This design was run with a modified .lib file in place of the original IHP SG13G2 PDK's. Gate delays, capacitances and power were changed (see the excerpt below), so these are not the results of the original IHP SG13G2. The PDK's .lef, .gds and wire RC files are unchanged.

[src/rtl/counter_ctrl_pkg.sv]
// counter_ctrl_pkg: shared state type and default sizing for the modulo counter controller
package counter_ctrl_pkg;
    localparam int CC_WIDTH = 4;
    localparam int CC_DEFAULT_MOD = 13;
    typedef enum logic [1:0] {IDLE, RUN, DONE} state_t;
endpackage

[src/rtl/mod_counter_ctrl_if.sv]
// mod_counter_ctrl_if: config/control handshake and status bundle of the modulo counter controller
interface mod_counter_ctrl_if import counter_ctrl_pkg::*; #(parameter int WIDTH = CC_WIDTH);
    logic cfg_valid, cfg_ready, cfg_err, start, stop, tc, busy, done;
    logic [WIDTH-1:0] cfg_mod, cfg_reps, Q, wraps;
    modport master (
        output cfg_valid, cfg_mod, cfg_reps, start, stop,
        input  cfg_ready, cfg_err, Q, tc, busy, done, wraps
    );
    modport slave (
        input  cfg_valid, cfg_mod, cfg_reps, start, stop,
        output cfg_ready, cfg_err, Q, tc, busy, done, wraps
    );
endinterface

[src/rtl/mod_n_counter.sv]
// mod_n_counter: registered modulo-N up counter with clear priority and terminal-count flag
module mod_n_counter #(parameter int WIDTH = 4) (
    input  logic             clk,
    input  logic             reset,
    input  logic             clear,
    input  logic             enable,
    input  logic [WIDTH-1:0] modulus,
    output logic [WIDTH-1:0] Q,
    output logic             tc
);
    assign tc = Q == modulus - 1'b1;
    always_ff @(posedge clk)
        if (reset || clear) Q <= '0;
        else if (enable) Q <= tc ? '0 : Q + 1'b1;
endmodule

[src/rtl/mod_counter_ctrl.sv]
// mod_counter_ctrl: IDLE/RUN/DONE controller with runtime modulus and repeat count around a modulo-N counter
module mod_counter_ctrl import counter_ctrl_pkg::*; #(
    parameter int WIDTH       = CC_WIDTH,
    parameter int DEFAULT_MOD = CC_DEFAULT_MOD
) (
    input logic               clk,
    input logic               reset,
    mod_counter_ctrl_if.slave bus
);
    state_t state, state_n;
    logic [WIDTH-1:0] mod_r, reps_r, wraps_r, q;
    logic cnt_tc, err_r, accept, legal, last, clear;
    mod_n_counter #(.WIDTH(WIDTH)) u_cnt (
        .clk(clk), .reset(reset), .clear(clear), .enable(state == RUN),
        .modulus(mod_r), .Q(q), .tc(cnt_tc)
    );
    always_comb begin
        accept        = state == IDLE && bus.cfg_valid;
        legal         = |bus.cfg_mod[WIDTH-1:1];
        last          = reps_r != '0 && wraps_r == reps_r - 1'b1;
        clear         = state != RUN || bus.stop;
        state_n       = state == IDLE ? (bus.start ? RUN : IDLE) :
                        state == RUN  ? (bus.stop ? IDLE : (cnt_tc && last) ? DONE : RUN) : IDLE;
        bus.Q         = q;
        bus.tc        = state == RUN && cnt_tc;
        bus.busy      = state == RUN;
        bus.done      = state == DONE;
        bus.cfg_ready = state == IDLE;
        bus.cfg_err   = err_r;
        bus.wraps     = wraps_r;
    end
    always_ff @(posedge clk)
        state <= reset ? IDLE : state_n;
    // wraps_r + 1 equals reps_r on the final wrap, so one increment covers both cases
    always_ff @(posedge clk)
        if (reset) begin
            mod_r   <= WIDTH'(DEFAULT_MOD);
            reps_r  <= '0;
            wraps_r <= '0;
            err_r   <= 1'b0;
        end else begin
            err_r <= accept && !legal;
            if (accept && legal) begin
                mod_r  <= bus.cfg_mod;
                reps_r <= bus.cfg_reps;
            end
            if (state == IDLE && bus.start) wraps_r <= '0;
            else if (state == RUN && !bus.stop && cnt_tc) wraps_r <= wraps_r + 1'b1;
        end
endmodule

[src/flat_wrapper.sv]
// flat-port wrapper written by rule: the top's interface ports become plain ports
module mod_counter_ctrl_flat import counter_ctrl_pkg::*;
#(
    parameter int WIDTH       = CC_WIDTH,
    parameter int DEFAULT_MOD = CC_DEFAULT_MOD
)
  (clk, reset, bus_cfg_valid, bus_cfg_mod, bus_cfg_reps, bus_start, bus_stop, bus_cfg_ready, bus_cfg_err, bus_Q, bus_tc, bus_busy, bus_done, bus_wraps);
  mod_counter_ctrl_if #(.WIDTH(WIDTH)) bus_i ();
  input logic clk;
  input logic reset;
  input wire logic [$bits(bus_i.cfg_valid)-1:0] bus_cfg_valid;
  input wire logic [$bits(bus_i.cfg_mod)-1:0] bus_cfg_mod;
  input wire logic [$bits(bus_i.cfg_reps)-1:0] bus_cfg_reps;
  input wire logic [$bits(bus_i.start)-1:0] bus_start;
  input wire logic [$bits(bus_i.stop)-1:0] bus_stop;
  output wire logic [$bits(bus_i.cfg_ready)-1:0] bus_cfg_ready;
  output wire logic [$bits(bus_i.cfg_err)-1:0] bus_cfg_err;
  output wire logic [$bits(bus_i.Q)-1:0] bus_Q;
  output wire logic [$bits(bus_i.tc)-1:0] bus_tc;
  output wire logic [$bits(bus_i.busy)-1:0] bus_busy;
  output wire logic [$bits(bus_i.done)-1:0] bus_done;
  output wire logic [$bits(bus_i.wraps)-1:0] bus_wraps;
  assign bus_i.cfg_valid = bus_cfg_valid;
  assign bus_i.cfg_mod = bus_cfg_mod;
  assign bus_i.cfg_reps = bus_cfg_reps;
  assign bus_i.start = bus_start;
  assign bus_i.stop = bus_stop;
  assign bus_cfg_ready = bus_i.cfg_ready;
  assign bus_cfg_err = bus_i.cfg_err;
  assign bus_Q = bus_i.Q;
  assign bus_tc = bus_i.tc;
  assign bus_busy = bus_i.busy;
  assign bus_done = bus_i.done;
  assign bus_wraps = bus_i.wraps;
  mod_counter_ctrl #(.WIDTH(WIDTH), .DEFAULT_MOD(DEFAULT_MOD)) u_core (.clk(clk), .reset(reset), .bus(bus_i));
endmodule
[config.mk]
export PLATFORM = ihp-sg13g2
export DESIGN_NAME = mod_counter_ctrl_flat
export DESIGN_NICKNAME = d
export VERILOG_FILES = /design/src/rtl/counter_ctrl_pkg.sv /design/src/rtl/mod_counter_ctrl_if.sv /design/src/rtl/mod_n_counter.sv /design/src/rtl/mod_counter_ctrl.sv /design/src/flat_wrapper.sv
export SDC_FILE = /design/constraint.sdc
export NUM_CORES = 1
export LEC_CHECK = 0
export BUFFER_PORTS_ARGS = -buffer_cell sg13g2_buf_4
export CORE_MARGIN = 20
export CORE_UTILIZATION = 50
export CTS_BUF_LIST = sg13g2_buf_16
export DETAILED_ROUTE_END_ITERATION = 7
export HOLD_SLACK_MARGIN = 0.1
export LIB_FILES = /design/modified/sg13g2_stdcell_typ_1p20V_25C.lib
export PLACE_DENSITY = 0.72
export SETUP_SLACK_MARGIN = 0.15
export SLEW_MARGIN = 30
export SYNTH_ARGS = -nofsm -noshare
export SYNTH_HDL_FRONTEND = slang
export SYNTH_SLANG_ARGS = --single-unit
[constraint.sdc]
create_clock -name clk -period 1.1 [get_ports clk]
set_input_delay 0.11 -clock clk [delete_from_list [all_inputs] [get_ports clk]]
set_output_delay 0.11 -clock clk [all_outputs]
set_load 0.01 [all_outputs]
[ihp-sg13g2_excerpts/config.mk]
# Excerpt of ihp-sg13g2/config.mk
# A value set with ?= is a default, which the design's own settings replace.
export DONT_USE_CELLS += \
sg13g2_lgcp_1 \
sg13g2_sighold \
sg13g2_slgcp_1 \
sg13g2_dfrbp_2
export MIN_ROUTING_LAYER    ?= Metal2
export MAX_ROUTING_LAYER    ?= Metal5
[ihp-sg13g2_excerpts/tech.lef]
# Excerpt of ihp-sg13g2/lef/sg13g2_tech.lef
LAYER Metal2
  TYPE ROUTING ;
  DIRECTION VERTICAL ;
  PITCH 0.48 ;
  WIDTH 0.20 ;
END Metal2
LAYER Metal3
  TYPE ROUTING ;
  DIRECTION HORIZONTAL ;
  PITCH 0.42 ;
  WIDTH 0.20 ;
END Metal3
LAYER Metal4
  TYPE ROUTING ;
  DIRECTION VERTICAL ;
  PITCH 0.48 ;
  WIDTH 0.20 ;
END Metal4
LAYER Metal5
  TYPE ROUTING ;
  DIRECTION HORIZONTAL ;
  PITCH 0.42 ;
  WIDTH 0.20 ;
END Metal5
# Excerpt of ihp-sg13g2/lef/sg13g2_stdcell.lef
SITE CoreSite
  CLASS CORE ;
  SIZE 0.48 BY 3.78 ;
END CoreSite
[ihp-sg13g2_excerpts/setRC.tcl]
# Excerpt of ihp-sg13g2/setRC.tcl
# Resistance in kohm and capacitance in pF, per um of wire. Final timing uses extracted values instead.
set_layer_rc -layer Metal2 -resistance 2.53519E-03 -capacitance 1.69121E-04
set_layer_rc -layer Metal3 -resistance 1.54329E-03 -capacitance 1.82832E-04
set_layer_rc -layer Metal4 -resistance 6.31424E-04 -capacitance 1.66454E-04
set_layer_rc -layer Metal5 -resistance 6.84051E-04 -capacitance 8.57431E-05
set_wire_rc -signal -resistance 2.07259E-03 -capacitance 1.73072E-04
set_wire_rc -clock -resistance 2.48603E-03 -capacitance 1.44812E-04
[ihp-sg13g2_excerpts/modified/cells.lib]
/* modified .lib (not the original values) */
/* Excerpt of the modified library that the flow read. It holds, for a selection of cell families,
   the type with the most total area after synthesis (run 1). It also covers part of the worst setup
   path after synthesis (run 1). Some of that path's arcs have their delay table, with only the
   index points near the path's slews and loads. Where several tables fit an arc's edges, the
   slowest sets its delay; tables that set no delay on this path are left out. Further tables are
   examples, with their first few index points only. Other cells, attributes and tables are omitted.
   */
/* /design/modified/sg13g2_stdcell_typ_1p20V_25C.lib (modified) */
library (sg13g2_stdcell_typ_1p20V_25C) {
  delay_model : table_lookup;
  capacitive_load_unit (1,pf);
  leakage_power_unit : "1pW";
  time_unit : "1ns";
  voltage_unit : "1V";
  input_threshold_pct_fall : 50;
  input_threshold_pct_rise : 50;
  nom_voltage : 1.2;
  output_threshold_pct_fall : 50;
  output_threshold_pct_rise : 50;
  slew_lower_threshold_pct_fall : 20;
  slew_lower_threshold_pct_rise : 20;
  slew_upper_threshold_pct_fall : 80;
  slew_upper_threshold_pct_rise : 80;
  power_lut_template (POWER_7x7ds1) {
    variable_1 : input_transition_time;
    variable_2 : total_output_net_capacitance;
  }
  lu_table_template (TIMING_DELAY_7x7ds1) {
    variable_1 : input_net_transition;
    variable_2 : total_output_net_capacitance;
  }
  power_lut_template (passive_POWER_7x1ds1) {
    variable_1 : input_transition_time;
  }
  cell (sg13g2_a21oi_1) {
    area : 9.072;
    cell_leakage_power : 52.6594;
    pin (Y) {
      direction : "output";
      function : "!((A1*A2)+B1)";
      max_capacitance : 0.3;
      internal_power () {
        related_pin : "B1";
        rise_power (POWER_7x7ds1) {
          index_1 ("0.0186, 0.0966");
          index_2 ("0.001, 0.0234, 0.039");
          values ( \
            "0.00368198, 0.00441662, 0.00434885", \
            "0.00358439, 0.00400802, 0.00408687" \
          );
        }
      }
    }
    pin (A1) {
      direction : "input";
      capacitance : 0.00241114;
    }
    pin (A2) {
      direction : "input";
      capacitance : 0.00243959;
    }
    pin (B1) {
      direction : "input";
      capacitance : 0.00230263;
    }
  }
  cell (sg13g2_a21oi_2) {
    area : 14.5152;
    pin (Y) {
      direction : "output";
      function : "!((A1*A2)+B1)";
      max_capacitance : 0.6;
      timing () {
        related_pin : "A2";
        timing_sense : negative_unate;
        timing_type : combinational;
        cell_rise (TIMING_DELAY_7x7ds1) {
          index_1 ("0.0186, 0.0966");
          index_2 ("0.001, 0.0468");
          values ( \
            "0.0525253, 0.191295", \
            "0.0809051, 0.225422" \
          );
        }
      }
    }
    pin (A1) {
      direction : "input";
      capacitance : 0.00465043;
    }
    pin (A2) {
      direction : "input";
      capacitance : 0.00486422;
    }
    pin (B1) {
      direction : "input";
      capacitance : 0.00451209;
    }
  }
  cell (sg13g2_and2_1) {
    area : 9.072;
    cell_leakage_power : 123.849;
    pin (X) {
      direction : "output";
      function : "(A*B)";
      max_capacitance : 0.3;
      timing () {
        related_pin : "A";
        timing_sense : positive_unate;
        timing_type : combinational;
        cell_rise (TIMING_DELAY_7x7ds1) {
          index_1 ("0.0186, 0.0966, 0.174");
          index_2 ("0.001, 0.0234");
          values ( \
            "0.0556899, 0.113469", \
            "0.0827292, 0.141326", \
            "0.100473, 0.159764" \
          );
        }
      }
    }
    pin (A) {
      direction : "input";
      capacitance : 0.0029748;
    }
    pin (B) {
      direction : "input";
      capacitance : 0.00296726;
    }
  }
  cell (sg13g2_buf_4) {
    area : 14.5152;
    cell_leakage_power : 276.63;
    pin (X) {
      direction : "output";
      function : "A";
      max_capacitance : 1.2;
      timing () {
        related_pin : "A";
        timing_sense : positive_unate;
        timing_type : combinational;
        cell_rise (TIMING_DELAY_7x7ds1) {
          index_1 ("0.0186, 0.0966");
          index_2 ("0.001, 0.0936");
          values ( \
            "0.0729886, 0.150866", \
            "0.115939, 0.195035" \
          );
        }
      }
    }
    pin (A) {
      direction : "input";
      capacitance : 0.00440556;
    }
  }
  cell (sg13g2_dfrbpq_1) {
    area : 48.9888;
    cell_leakage_power : 219.522;
    pin (Q) {
      direction : "output";
      function : "IQ";
      max_capacitance : 0.3;
      timing () {
        related_pin : "CLK";
        timing_sense : non_unate;
        timing_type : rising_edge;
        cell_rise (TIMING_DELAY_7x7ds1) {
          index_1 ("0.0186, 0.0966");
          index_2 ("0.0234, 0.039");
          values ( \
            "0.250358, 0.299305", \
            "0.293463, 0.342541" \
          );
        }
      }
    }
    pin (CLK) {
      direction : "input";
      capacitance : 0.00315744;
      internal_power () {
        rise_power (passive_POWER_7x1ds1) {
          index_1 ("0.0186, 0.0966, 0.174");
          values ( \
            "0.0154655, 0.0149247, 0.0149617" \
          );
        }
      }
    }
    pin (D) {
      direction : "input";
      capacitance : 0.00161837;
    }
    pin (RESET_B) {
      direction : "input";
      capacitance : 0.00579879;
    }
    ff (IQ,IQN) {
      clear : "RESET_B'";
      clocked_on : "CLK";
      next_state : "D";
    }
  }
  cell (sg13g2_inv_1) {
    area : 5.4432;
    cell_leakage_power : 37.8019;
    pin (Y) {
      direction : "output";
      function : "!(A)";
      max_capacitance : 0.3;
      timing () {
        related_pin : "A";
        timing_sense : negative_unate;
        timing_type : combinational;
        cell_rise (TIMING_DELAY_7x7ds1) {
          index_1 ("0.0186, 0.0966, 0.174");
          index_2 ("0.001, 0.0234, 0.039");
          values ( \
            "0.0232381, 0.0959335, 0.144795", \
            "0.0450117, 0.143938, 0.194746", \
            "0.055889, 0.181964, 0.238698" \
          );
        }
      }
    }
    pin (A) {
      direction : "input";
      capacitance : 0.00226529;
    }
  }
  cell (sg13g2_mux2_1) {
    area : 18.144;
    cell_leakage_power : 204.461;
    pin (X) {
      direction : "output";
      function : "(!S*A0)+(S*A1)";
      max_capacitance : 0.3;
      timing () {
        related_pin : "S";
        timing_sense : negative_unate;
        timing_type : combinational;
        when : "(A0 * !A1)";
        cell_rise (TIMING_DELAY_7x7ds1) {
          index_1 ("0.0186, 0.0966");
          index_2 ("0.001, 0.0234, 0.039");
          values ( \
            "0.120184, 0.192196, 0.237626", \
            "0.154818, 0.226937, 0.272382" \
          );
        }
      }
    }
    pin (A0) {
      direction : "input";
      capacitance : 0.00239127;
    }
    pin (A1) {
      direction : "input";
      capacitance : 0.00248076;
    }
    pin (S) {
      direction : "input";
      capacitance : 0.00434327;
    }
  }
  cell (sg13g2_nand2_1) {
    area : 7.2576;
    cell_leakage_power : 35.7481;
    pin (Y) {
      direction : "output";
      function : "!(A*B)";
      max_capacitance : 0.3;
      internal_power () {
        related_pin : "B";
        rise_power (POWER_7x7ds1) {
          index_1 ("0.0186, 0.0966, 0.174");
          index_2 ("0.001, 0.0234, 0.039");
          values ( \
            "0.00278132, 0.00299168, 0.00295649", \
            "0.0025638, 0.00279759, 0.002805", \
            "0.00272968, 0.00270966, 0.00276257" \
          );
        }
      }
    }
    pin (A) {
      direction : "input";
      capacitance : 0.00305909;
    }
    pin (B) {
      direction : "input";
      capacitance : 0.00315681;
    }
  }
  cell (sg13g2_nand4_1) {
    area : 10.8864;
    pin (Y) {
      direction : "output";
      function : "!(A*B*C*D)";
      max_capacitance : 0.3;
      timing () {
        related_pin : "B";
        timing_sense : negative_unate;
        timing_type : combinational;
        cell_fall (TIMING_DELAY_7x7ds1) {
          index_1 ("0.0186, 0.0966");
          index_2 ("0.001, 0.0234, 0.039");
          values ( \
            "0.0762088, 0.266642, 0.397539", \
            "0.103902, 0.300911, 0.43245" \
          );
        }
      }
    }
    pin (A) {
      direction : "input";
      capacitance : 0.00304329;
    }
    pin (B) {
      direction : "input";
      capacitance : 0.00319096;
    }
    pin (C) {
      direction : "input";
      capacitance : 0.00321081;
    }
    pin (D) {
      direction : "input";
      capacitance : 0.0031793;
    }
  }
  cell (sg13g2_nor2b_1) {
    area : 9.072;
    cell_leakage_power : 79.4574;
    pin (Y) {
      direction : "output";
      function : "!(A+!B_N)";
      max_capacitance : 0.3;
      timing () {
        related_pin : "A";
        timing_sense : negative_unate;
        timing_type : combinational;
        cell_rise (TIMING_DELAY_7x7ds1) {
          index_1 ("0.0186, 0.0966");
          index_2 ("0.001, 0.0234, 0.039");
          values ( \
            "0.0257851, 0.122704, 0.188527", \
            "0.0425255, 0.148453, 0.214359" \
          );
        }
      }
    }
    pin (A) {
      direction : "input";
      capacitance : 0.0032743;
    }
    pin (B_N) {
      direction : "input";
      capacitance : 0.00253784;
    }
  }
  cell (sg13g2_o21ai_1) {
    area : 9.072;
    cell_leakage_power : 96.2464;
    pin (Y) {
      direction : "output";
      function : "!((A1+A2)*B1)";
      max_capacitance : 0.3;
      timing () {
        related_pin : "A1";
        timing_sense : negative_unate;
        timing_type : combinational;
        cell_rise (TIMING_DELAY_7x7ds1) {
          index_1 ("0.0186, 0.0966, 0.174");
          index_2 ("0.001, 0.0234");
          values ( \
            "0.0427786, 0.143121", \
            "0.0610229, 0.16386", \
            "0.0728858, 0.18161" \
          );
        }
      }
    }
    pin (A1) {
      direction : "input";
      capacitance : 0.00357384;
    }
    pin (A2) {
      direction : "input";
      capacitance : 0.00354104;
    }
    pin (B1) {
      direction : "input";
      capacitance : 0.00340221;
    }
  }
  cell (sg13g2_or3_1) {
    area : 12.7008;
    pin (X) {
      direction : "output";
      function : "(A+B+C)";
      max_capacitance : 0.3;
      timing () {
        related_pin : "C";
        timing_sense : positive_unate;
        timing_type : combinational;
        cell_fall (TIMING_DELAY_7x7ds1) {
          index_1 ("0.0966, 0.174, 0.3294");
          index_2 ("0.001, 0.0234, 0.039");
          values ( \
            "0.100327, 0.15384, 0.180895", \
            "0.116699, 0.171141, 0.19853", \
            "0.141564, 0.197564, 0.225003" \
          );
        }
      }
    }
    pin (A) {
      direction : "input";
      capacitance : 0.00212727;
    }
    pin (B) {
      direction : "input";
      capacitance : 0.00207266;
    }
    pin (C) {
      direction : "input";
      capacitance : 0.00197053;
    }
  }
  cell (sg13g2_or3_2) {
    area : 14.5152;
    cell_leakage_power : 78.3771;
    pin (X) {
      direction : "output";
      function : "(A+B+C)";
      max_capacitance : 0.6;
    }
    pin (A) {
      direction : "input";
      capacitance : 0.00212027;
    }
    pin (B) {
      direction : "input";
      capacitance : 0.00206766;
    }
    pin (C) {
      direction : "input";
      capacitance : 0.0019653;
    }
  }
  cell (sg13g2_tiehi) {
    area : 7.2576;
    cell_leakage_power : 31.9364;
    pin (L_HI) {
      direction : "output";
      function : "1";
    }
  }
  cell (sg13g2_xnor2_1) {
    area : 14.5152;
    cell_leakage_power : 87.6452;
    pin (Y) {
      direction : "output";
      function : "!(A^B)";
      max_capacitance : 0.3;
      timing () {
        related_pin : "A";
        timing_sense : non_unate;
        timing_type : combinational;
        cell_fall (TIMING_DELAY_7x7ds1) {
          index_1 ("0.0186, 0.0966, 0.174, 0.3294");
          index_2 ("0.001, 0.0234");
          values ( \
            "0.0329423, 0.0977194", \
            "0.0524664, 0.122762", \
            "0.0652404, 0.144437", \
            "0.0828804, 0.180318" \
          );
        }
      }
    }
    pin (A) {
      direction : "input";
      capacitance : 0.00500339;
    }
    pin (B) {
      direction : "input";
      capacitance : 0.0045286;
    }
  }
}
(results with the modified .lib)
After elaboration in Yosys (flattened, before gate mapping)
Index checks and enable logic that the tools add are counted.
{"block": "word_totals", "regBits": 19, "latchBits": 0, "ram_bits": 0, "rom_bits": 0, "in_bits": 13, "mem_count": 0}
{"block": "op_classes", "addsub": 4, "n_mul": 0, "div_mod_pow": 0, "n_lt_le_gt_ge": 0, "eq_ne": 5, "shift": 0, "muxes": 6, "bitwise": 0, "reduce_logical": 17}
{"cell": "logical AND 1 bit", "n": 9}
{"cell": "adder 4 x 1 -> 4 bit, second input constant", "n": 2}
{"cell": "equality test 4 bit", "n": 2}
{"cell": "2-to-1 mux 2 bit", "n": 4}
{"cell": "subtractor 4 x 1 -> 4 bit, second input constant", "n": 2}
{"cell": "2-to-1 mux 4 bit", "n": 1}
{"cell": "nonzero test 4 bit", "n": 1}
{"cell": "OR reduction 3 bit", "n": 1}
{"cell": "equality test 2 x 1 -> 1 bit, second input constant", "n": 1}
{"cell": "equality test 2 bit, second input constant", "n": 1}
{"cell": "logical NOT 1 bit", "n": 2}
{"cell": "logical NOT 2 bit", "n": 1}
{"cell": "logical OR 1 bit", "n": 2}
{"cell": "inequality test 2 x 1 -> 1 bit, second input constant", "n": 1}
{"cell": "OR reduction 2 bit", "n": 1}
{"cell": "2-to-1 mux 1 bit", "n": 1}

Logic depth before layout (Yosys ltp)
Gate-level depths: netlist (run 1).
{"block": "logic_depth", "word_depth": 8, "ltp_mapped": 6, "mapped_depth_nobuf": 5}

Hierarchy
From an unflattened synthesis (run 1), not the netlist that was laid out.
{"block": "hier_totals", "hier_cells": 118, "hier_area_um2": 1950.3}
{"module": "mod_counter_ctrl", "instances": 1, "cells_each": 79, "area_each_um2": 1420.6, "seq_area_each_um2": 734.8}
{"module": "mod_n_counter", "instances": 1, "cells_each": 39, "area_each_um2": 529.7, "seq_area_each_um2": 196.0}

Worst setup path after synthesis (run 1)
OpenSTA, ideal clock, no wires.
{"block": "synth_path", "kind": "reg-to-reg", "from": "register u_core.u_cnt.Q[1]", "to": "register u_core.wraps_r[3], in the netlist u_core.bus.wraps[3]", "setup_ns": 0.138, "t_arrival_ns": 0.847, "setup_slack_ns": 0.115, "stages_incl_launch_ff": 7, "path_buffers": 1, "period_less_slack_ns": 0.985, "path_cell_list": "dfrbpq_1 -> xnor2_1 -> mux2_1 -> buf_4 -> nand4_1 -> or3_1 -> a21oi_2"}
{"block": "synth_via", "elab_chain_len": 2}
{"item": "start, declared", "line_no": "mod_n_counter.sv:8", "rtl": "output logic [WIDTH-1:0] Q,"}
{"item": "start signal, assigned", "line_no": "mod_n_counter.sv:14", "rtl": "else if (enable) Q <= tc ? '0 : Q + 1'b1;"}
{"item": "equality test 4 bit", "line_no": "mod_n_counter.sv:11", "rtl": "assign tc = Q == modulus - 1'b1;"}
{"item": "logical AND 1 bit", "line_no": "mod_counter_ctrl.sv:48", "rtl": "else if (state == RUN && !bus.stop && cnt_tc) wraps_r <= wraps_r + 1'b1;"}
{"item": "end signal, assigned", "line_no": "mod_counter_ctrl.sv:48"}
{"item": "end, declared", "line_no": "mod_counter_ctrl.sv:11", "rtl": "logic [WIDTH-1:0] mod_r, reps_r, wraps_r, q;"}
No other way between the ends.
A chain may end at the register's enable or synchronous reset.

Worst setup path after layout (run 1)
{"block": "layout_path", "from": "register u_core.mod_r[0]", "to": "output bus_tc"}
{"block": "layout_via", "elab_chain_len": 3}
{"item": "start, declared", "line_no": "mod_counter_ctrl.sv:11"}
{"item": "start signal, assigned", "line_no": "mod_counter_ctrl.sv:37", "rtl": "mod_r <= WIDTH'(DEFAULT_MOD);"}
{"item": "start signal, assigned", "line_no": "mod_counter_ctrl.sv:44", "rtl": "mod_r <= bus.cfg_mod;"}
{"item": "subtractor 4 x 1 -> 4 bit", "line_no": "mod_n_counter.sv:11"}
{"item": "equality test 4 bit", "line_no": "mod_n_counter.sv:11"}
{"item": "logical AND 1 bit", "line_no": "mod_counter_ctrl.sv:25", "rtl": "bus.tc = state == RUN && cnt_tc;"}
{"item": "end, declared", "line_no": "flat_wrapper.sv:19", "rtl": "output wire logic [$bits(bus_i.tc)-1:0] bus_tc;"}
No other way between the ends.

Use of the excerpt's cells after synthesis (run 1)
{"lib_cell": "dfrbpq_1", "n": 19, "total_area_um2": 930.8}
{"lib_cell": "nand2_1", "n": 14, "total_area_um2": 101.6}
{"lib_cell": "a21oi_1", "n": 8, "total_area_um2": 72.6}
{"lib_cell": "xnor2_1", "n": 5, "total_area_um2": 72.6}
{"lib_cell": "nor2b_1", "n": 7, "total_area_um2": 63.5}
{"lib_cell": "mux2_1", "n": 3, "total_area_um2": 54.4}
{"lib_cell": "o21ai_1", "n": 6, "total_area_um2": 54.4}
{"lib_cell": "nand4_1", "n": 4, "total_area_um2": 43.5}
{"lib_cell": "inv_1", "n": 6, "total_area_um2": 32.7}
{"lib_cell": "buf_4", "n": 2, "total_area_um2": 29.0}
{"lib_cell": "or3_2", "n": 2, "total_area_um2": 29.0}
{"lib_cell": "and2_1", "n": 3, "total_area_um2": 27.2}
{"lib_cell": "a21oi_2", "n": 1, "total_area_um2": 14.5}
{"lib_cell": "or3_1", "n": 1, "total_area_um2": 12.7}
{"lib_cell": "tiehi", "n": 1, "total_area_um2": 7.3}
{"lib_cell": "other types (16)", "n": 40, "total_area_um2": 419.1}
{"lib_cell": "all cells", "n": 122, "total_area_um2": 1964.9}

Worst setup path after synthesis (run 1), arc by arc
OpenSTA, ideal clock, no wires.
{"block": "synth_path_start", "kind": "reg-to-reg", "launch_clock_arrival_ns": 0.0000}
{"lib_cell": "dfrbpq_1", "pins": "CLK->Q", "edge_in_out": "rise->rise", "input_transition_ns": 0.0000, "load_cap_pF": 0.0235, "arc_delay_ns": 0.2404, "out_arrival_ns": 0.2404}
{"lib_cell": "xnor2_1", "pins": "A->Y", "edge_in_out": "rise->fall", "input_transition_ns": 0.1170, "load_cap_pF": 0.0043, "arc_delay_ns": 0.0666, "out_arrival_ns": 0.3070}
{"lib_cell": "mux2_1", "pins": "S->X", "edge_in_out": "fall->rise", "input_transition_ns": 0.0369, "load_cap_pF": 0.0046, "arc_delay_ns": 0.1399, "out_arrival_ns": 0.4468}
{"lib_cell": "buf_4", "pins": "A->X", "edge_in_out": "rise->rise", "input_transition_ns": 0.0400, "load_cap_pF": 0.0263, "arc_delay_ns": 0.1062, "out_arrival_ns": 0.5530}
{"lib_cell": "nand4_1", "pins": "B->Y", "edge_in_out": "rise->fall", "input_transition_ns": 0.0452, "load_cap_pF": 0.0052, "arc_delay_ns": 0.1221, "out_arrival_ns": 0.6751}
{"lib_cell": "or3_1", "pins": "C->X", "edge_in_out": "fall->fall", "input_transition_ns": 0.1158, "load_cap_pF": 0.0048, "arc_delay_ns": 0.1135, "out_arrival_ns": 0.7886}
{"lib_cell": "a21oi_2", "pins": "A2->Y", "edge_in_out": "fall->rise", "input_transition_ns": 0.0289, "load_cap_pF": 0.0016, "arc_delay_ns": 0.0581, "out_arrival_ns": 0.8467}
{"block": "synth_capture", "t_arrival_ns": 0.8467, "required_ns": 0.9620, "setup_slack_ns": 0.1152}

(results with the modified .lib)
==> results of run 1 <==
## worst min path at each step
stage	start	endpoint	slack [ns]	cells after the start
global placement	reset	u_core.state[0]	0.28	2
global route	reset	u_core.state[0]	0.13	2
CTS	reset	u_core.reps_r[0]	0.13	2
detailed placement	reset	u_core.state[0]	0.28	2
finish	reset	u_core.state[0]	0.13	2
floorplan	bus_cfg_valid	u_core.bus.cfg_err	0.21	2
## per-stage QoR
stage	total power, mW	hold slack [ns]	TNS (ns)
final	2.84	0.135	0
after global routing	2.89	0.134	-0.0862
after CTS	2.83	0.129	0
after detailed placement	1.55	0.279	0
after global placement	1.55	0.277	0
after floorplan	1.49	0.212	0
## per-layer routing
layer / part of all wire, % / routed length (um) / global-route usage (%)
Metal2: 53 / 2140 / 14.8
Metal3: 45 / 1840 / 8.75
Metal4: 1.6 / 64 / 0
Metal5: 0 / 0 / 0
## cell type report
| type | instances | area share [%] |
|---|---|---|
| timing repair buffer | 49 | 18.8 |
| clock buffer | 5 | 7.74 |
| tie | 19 | 4.70 |
| multi-input combinational | 93 | 34.7 |
| inverter | 6 | 1.18 |
| clock inverter | 3 | 0.557 |
| sequential | 19 | 32.4 |
## Yosys cell counts (all sizes together) (4+ instances only)
| master | instances | area share [%] |
|---|---|---|
| inv | 6 | 1.7 |
| nor2 | 8 | 3.0 |
| nand2 | 14 | 5.2 |
| a21o | 4 | 2.6 |
| o21ai | 6 | 2.8 |
| nor2b | 8 | 3.9 |
| dfrbpq | 19 | 47 |
| nand4 | 4 | 2.2 |
| a21oi | 9 | 4.4 |
| xnor2 | 5 | 3.7 |
| nand3 | 4 | 1.8 |
## kinds of logic (layout without fill, tap and decap cells)
kind of cell              Yosys count  count (layout)
AOI/OAI and AO/OA                  23              23
DFF                                19              19
buffers and inverters               9              63
muxes                               3               3
other                               1              19
and+or+nand+nor                    59              59
xor gates and xnor gates            8               8
## critical path: cells and delay by family (launching register included)
kind | cells | cell delay, ns
simple gates | 4 | 0.49
flops | 1 | 0.23
buf+inv | 1 | 0.08
## where the power goes
| part | total (mW) | internal [mW] | switching, mW |
|---|---|---|---|
| registers | 1.36 | 1.35 | 0.0163 |
| logic | 0.230 | 0.143 | 0.0873 |
| clock network | 1.25 | 0.982 | 0.263 |
## registers in the layout, summed over array words and instances, names as in the netlist
signal,count
u_core.bus.cfg_err,1
u_core.bus.wraps,4
u_core.mod_r,4
u_core.reps_r,4
u_core.state,2
u_core.u_cnt.Q,4
## repair_timing
action,CTS,global route
cloned,0,0
resized for setup,14,11
pin swaps,17,8
endpoints found under the setup margin,17,19
setup buffers,17,1
==> metrics.md, run 1 <==
| Metric | Value |
|---|---|
| Register clock-pin slew on the reported worst setup and hold paths | 0.02 ns |
| Die ar. | 0.0105 mm^2 |
| H-Tree Depth | 2 |
| Most frequent cells in the layout | buf_4 (24), buf_1 (21), tiehi (19), nand2_1 (11), dfrbpq_2 (10) |
| Fillers | 128 |
| Crit-path cells | or2_2, nand4_1, nand3_1, and3_1, buf_8 |
| First-pass GRT wire length | 6.55 mm |
| Largest family of logic cells by synthesized area | simple AND/OR/NAND/NOR gates |
| # port buffers | 25 |
| Compound-cell area share of the yosys netlist | 12.4% |
| Reg-to-reg startpoint | u_core.mod_r[2] |
| Clk_skew | 0.00163 ns |
| YS warnings | 1 |
| Tapcell count | 0 |
| DR WL/cell | 20.8 um |
| Reg2reg end | u_core.u_cnt.Q[3] |
| Synth Area per Inst | 16.1 um^2 |
| Xor/xnor share of the synthesized area | 5.91% |
| Fin nets | 206 |
| Slowest CP cell | dfrbpq_2 |
| Worst slew pin tran | 0.169 ns |
| Vias in the first global route | 1018 |
| Peak supply drop | 5.90 mV |
| RSZ-0062 raised after global routing | yes |
| DR iter-0 viols | 41 |
| Root Driver | buf_16 |
| Top-level I/O count | 26 |
| Setup Crit Path Kind | flip-flop to output port |
| Pins over their fanout limit | 0 |
| Fmax | 943 MHz |
| Total congestion overflow | 0 |
| Core area | 0.00354 mm^2 |
| Hold_buf cts | 0 |
| Netlist cell types | 31 |
| DRC viols | 0 |
| # rows | 15 |
| Simple-Gate Fraction of Synth Area | 27.7% |
| Max Cap Violations | 0 |
| Slowest stage delay, CP | 0.23 ns |
| CP Max Fanout | 6 |
| Power per cell area | 967 mW/mm^2 |
| HPWL Detailed | 2.90 mm |
| Reg area | 949 um^2 |
| GRT Util Overall | 5.69% |
| CP endpoint | bus_tc |
| Drt pass-1 iters | 6 |
| Vias | 1049 |
| Antenna violations before repair | 0 |
| Commonest non-fill, non-tap cell in the layout | buf_4 |
| Share of cells above drive strength 1 | 32.5% |
| WP data required | 0.99 ns |
| Ys flop type | dfrbpq_1 |
| Post-Syn Area | 0.00196 mm^2 |
| Arr. time, crit path | 0.95 ns |
| Synth Instances | 122 |
| Starting density of the core | 55.5% |
| Finished Layout Cells | 194 |
| Final period utilization | 96.4% |
| Clock tree from TritonCTS | done |
| Post-DRT Antenna Nets | 0 |
| RD Place Congestion | 0.510 |
| Footprint of the multi-input gates | 0.00102 mm^2 |
| Clock Sinks | 19 |
| Vias per cell | 5.41 |
| Cell count after placement | 168 |
| Ant diodes | 0 |
| Final setup vio count | 0 |
| Final Core Density | 82.9% |
| Startpoint types | flip-flop |
| Insertion delay to the later sink of the worst-skew pair | 0.14 ns |
| Pre-CTS setup slack | 0.0768 ns |
| FF-to-FF path depth | 6 |
| Outcome | finished, final reports clean |
| Fin. Hold Viols | 0 |
| Slew Limit Fails | 0 |
| Register area share after synthesis | 47.4% |
| Multiplexer share of the synthesized area | 2.77% |
| Layout area overhead | 49.2% |
| Largest net degree at the start of global routing | 9 |
| Seq cells post-synth | 19 |
| Die H | 103 um |
| Worst hold path class | primary input to flip-flop |
| Final wirelength | 4.04 mm |
| Total CTS buffers | 5 |
| Pleak | 40.4 nW |
| Clock tree buffer depth | 2 |
| Headroom to the max-slew limit | 93.2% |
| Finished Cell Area | 0.00293 mm^2 |
| Reg2reg setup slack | 0.06 ns |
| Cell Area, Placed | 0.00247 mm^2 |
| Chip width | 103 um |
| Critical path origin | u_core.mod_r[0] |
| Worst Setup End Kind | output port |
| Tmin final | 1.06 ns |
| Final setup slack of the worst path | 0.0400 ns |
Note: power is estimated with default switching activity, not from simulation.
==> run 2, diff against run 1 <==
CTS_CLUSTER_DIAMETER = 80   (was default)
clock period = 1.36 ns   (was 1.1 ns; I/O delays follow)
(results with the modified .lib)
==> run 2 against run 1 <==
Critical path depth is 2 higher. Global-route usage shrank 0.73 points. Die area stayed put. Sequential power fell by 20%. Sequential share of layout area rose by 2.2 points. Non-clock buffer count down 19. Sequential cell count unchanged. Via count down 9.3%. Routed wire length decreased by 12%. Utilization fell by 6.8 points. Setup slack better by 0.22 ns. Critical endpoint is now u_core.state[1]. Largest cell class unchanged. Highest routed layer unchanged.
==> metrics.md, run 2 (same netlist as run 1, synthesis figures left out) <==
| Metric | Value |
|---|---|
| Clock Sinks | 19 |
| Vias | 951 |
| Tapcell count | 0 |
| Chip width | 103 um |
| FF-to-FF path depth | 7 |
| Reg2reg setup slack | 0.26 ns |
| Sequential share of power | 49.0% |
| Vias in the first global route | 942 |
| CP endpoint | u_core.state[1] |
| Final setup vio count | 0 |
| Most frequent cells in the layout | buf_4 (25), dfrbpq_1 (19), tiehi (19), nand2_1 (14) |
| Logic pwr share | 6.8% |
| Pins over their fanout limit | 0 |
| Peak supply drop | 6.45 mV |
| Total power draw | 2.23 mW |
| HPWL Detailed | 2.82 mm |
| CP Depth | 7 |
| Arr. time, crit path | 1.10 ns |
| Vias per cell | 5.50 |
| GRT Util Overall | 4.97% |
| Clock tree from TritonCTS | done |
| DR iter-0 viols | 62 |
| Share of cells above drive strength 1 | 20.8% |
| Setup Crit Path Kind | flip-flop to flip-flop |
| Clk_skew | 0.00144 ns |
| Buf/Inv on CP | 2 |
| Switching share of power | 12.1% |
| Int Pwr | 1.96 mW |
| Clock tree buffer depth | 2 |
| Headroom to the max-slew limit | 92.8% |
| # port buffers | 25 |
| Outcome | finished, final reports clean |
| H-Tree Depth | 2 |
| RD Place Congestion | 0.512 |
| Pleak | 44.3 nW |
| Root Driver | buf_16 |
| Startpoint types | flip-flop |
| Ant diodes | 0 |
| Register clock-pin slew on the reported worst setup and hold paths | 0.02 ns |
| Clock Power Share | 44.2% |
| Worst Setup End Kind | flip-flop |
| Largest net degree at the start of global routing | 9 |
| Die H | 103 um |
| Total CTS buffers | 5 |
| Final period utilization | 81.2% |
| Drt pass-1 iters | 4 |
| Fin. Hold Viols | 0 |
| Crit-path cells | xnor2_1, nand4_1, nand3_1, buf_2, buf_1, nand2_1, nor4_1 |
| Post-CTS sizing | 0 |
| Die ar. | 0.0105 mm^2 |
| Setup TNS | 0 ns |
| Slowest stage delay, CP | 0.24 ns |
| First-pass GRT wire length | 5.67 mm |
| Starting density of the core | 55.5% |
| Critical path origin | u_core.u_cnt.Q[3] |
| DRC viols | 0 |
| Max Cap Violations | 0 |
| Reg-to-reg startpoint | u_core.u_cnt.Q[3] |
| Final wirelength | 3.56 mm |
| CP Max Fanout | 4 |
| Core area | 0.00354 mm^2 |
| Layout area overhead | 37.0% |
| Worst hold path class | primary input to flip-flop |
| Hold depth | 2 |
| Top-level I/O count | 26 |
| Net switching power | 0.270 mW |
| Power per cell area | 829 mW/mm^2 |
| Slew Limit Fails | 0 |
| # rows | 15 |
| Insertion delay to the later sink of the worst-skew pair | 0.14 ns |
| Critical path's top delay family | simple AND/OR/NAND/NOR gates |
| DR WL/cell | 20.6 um |
| Slowest CP cell | dfrbpq_1 |
| Fmax | 906 MHz |
| Post-DRT Antenna Nets | 0 |
| Fin nets | 187 |
| Tmin final | 1.10 ns |
| Worst slew pin tran | 0.181 ns |
| Total congestion overflow | 0 |
| Reg2reg end | u_core.state[1] |
| WP data required | 1.35 ns |
| RSZ-0062 raised after global routing | no |
| Commonest non-fill, non-tap cell in the layout | buf_4 |
| Antenna violations before repair | 0 |
[run 2: worst min-delay path by stage]
stage | start | end | slack (ns)
5_1_grt | reset | u_core.state[0] | 0.16
6_report | reset | u_core.state[0] | 0.16
2_1_floorplan | bus_cfg_valid | u_core.bus.cfg_err | 0.24
4_1_cts | reset | u_core.state[0] | 0.15
3_3_place_gp | u_core.state[1] | u_core.state[0] | 0.30
3_5_place_dp | reset | u_core.state[0] | 0.30
[run 2: cell type report]
type                            instances  area, um^2
Sequential cell                        19         931
Multi-Input combinational cell         93         958
Fill cell                             149         846
Tie cell                               19         138
Clock buffer                            5         227
Inverter                                6        32.7
Timing Repair Buffer                   30         401
Clock inverter                          1        5.44
[run 2: power groups by stage]
| stage | Combinational (mW) | Clock [mW] | Sequential, mW |
|---|---|---|---|
| 4_1_cts | 0.147 | 0.998 | 1.10 |
| 3_3_place_gp | 0.146 | 0 | 1.10 |
| 2_1_floorplan | 0.100 | 0 | 1.10 |
| 5_1_grt | 0.163 | 1.02 | 1.10 |
| 6_report | 0.151 | 0.987 | 1.09 |
| 3_5_place_dp | 0.147 | 0 | 1.10 |
[run 2: timing repair]
item,in CTS,in global routing
setup endpoints to repair,0,1
endpoints found under the hold margin,0,0
hold buffers,0,0
setup buffers,0,2
[run 2: metrics by stage]
step	util, %	instances	hold slack, ns	setup slack (ns)	instance area (um^2)
final	76.1	173	0.159	0.256	2690
after global routing	76.1	173	0.158	0.157	2690
after CTS	75.6	171	0.150	0.176	2680
after detailed placement	69.1	165	0.302	0.299	2440
after global placement	69.1	165	0.296	0.320	2440
after floorplan	-	140	0.238	0.375	2100
[run 2: metal layers]
| metal | track usage (%) | part of all wire, % | routed length, um |
|---|---|---|---|
| Metal4 | 0 | 1.1 | 39 |
| Metal2 | 11.8 | 49 | 1760 |
| Metal3 | 8.51 | 50 | 1770 |
| Metal5 | 0 | 0 | 0 |
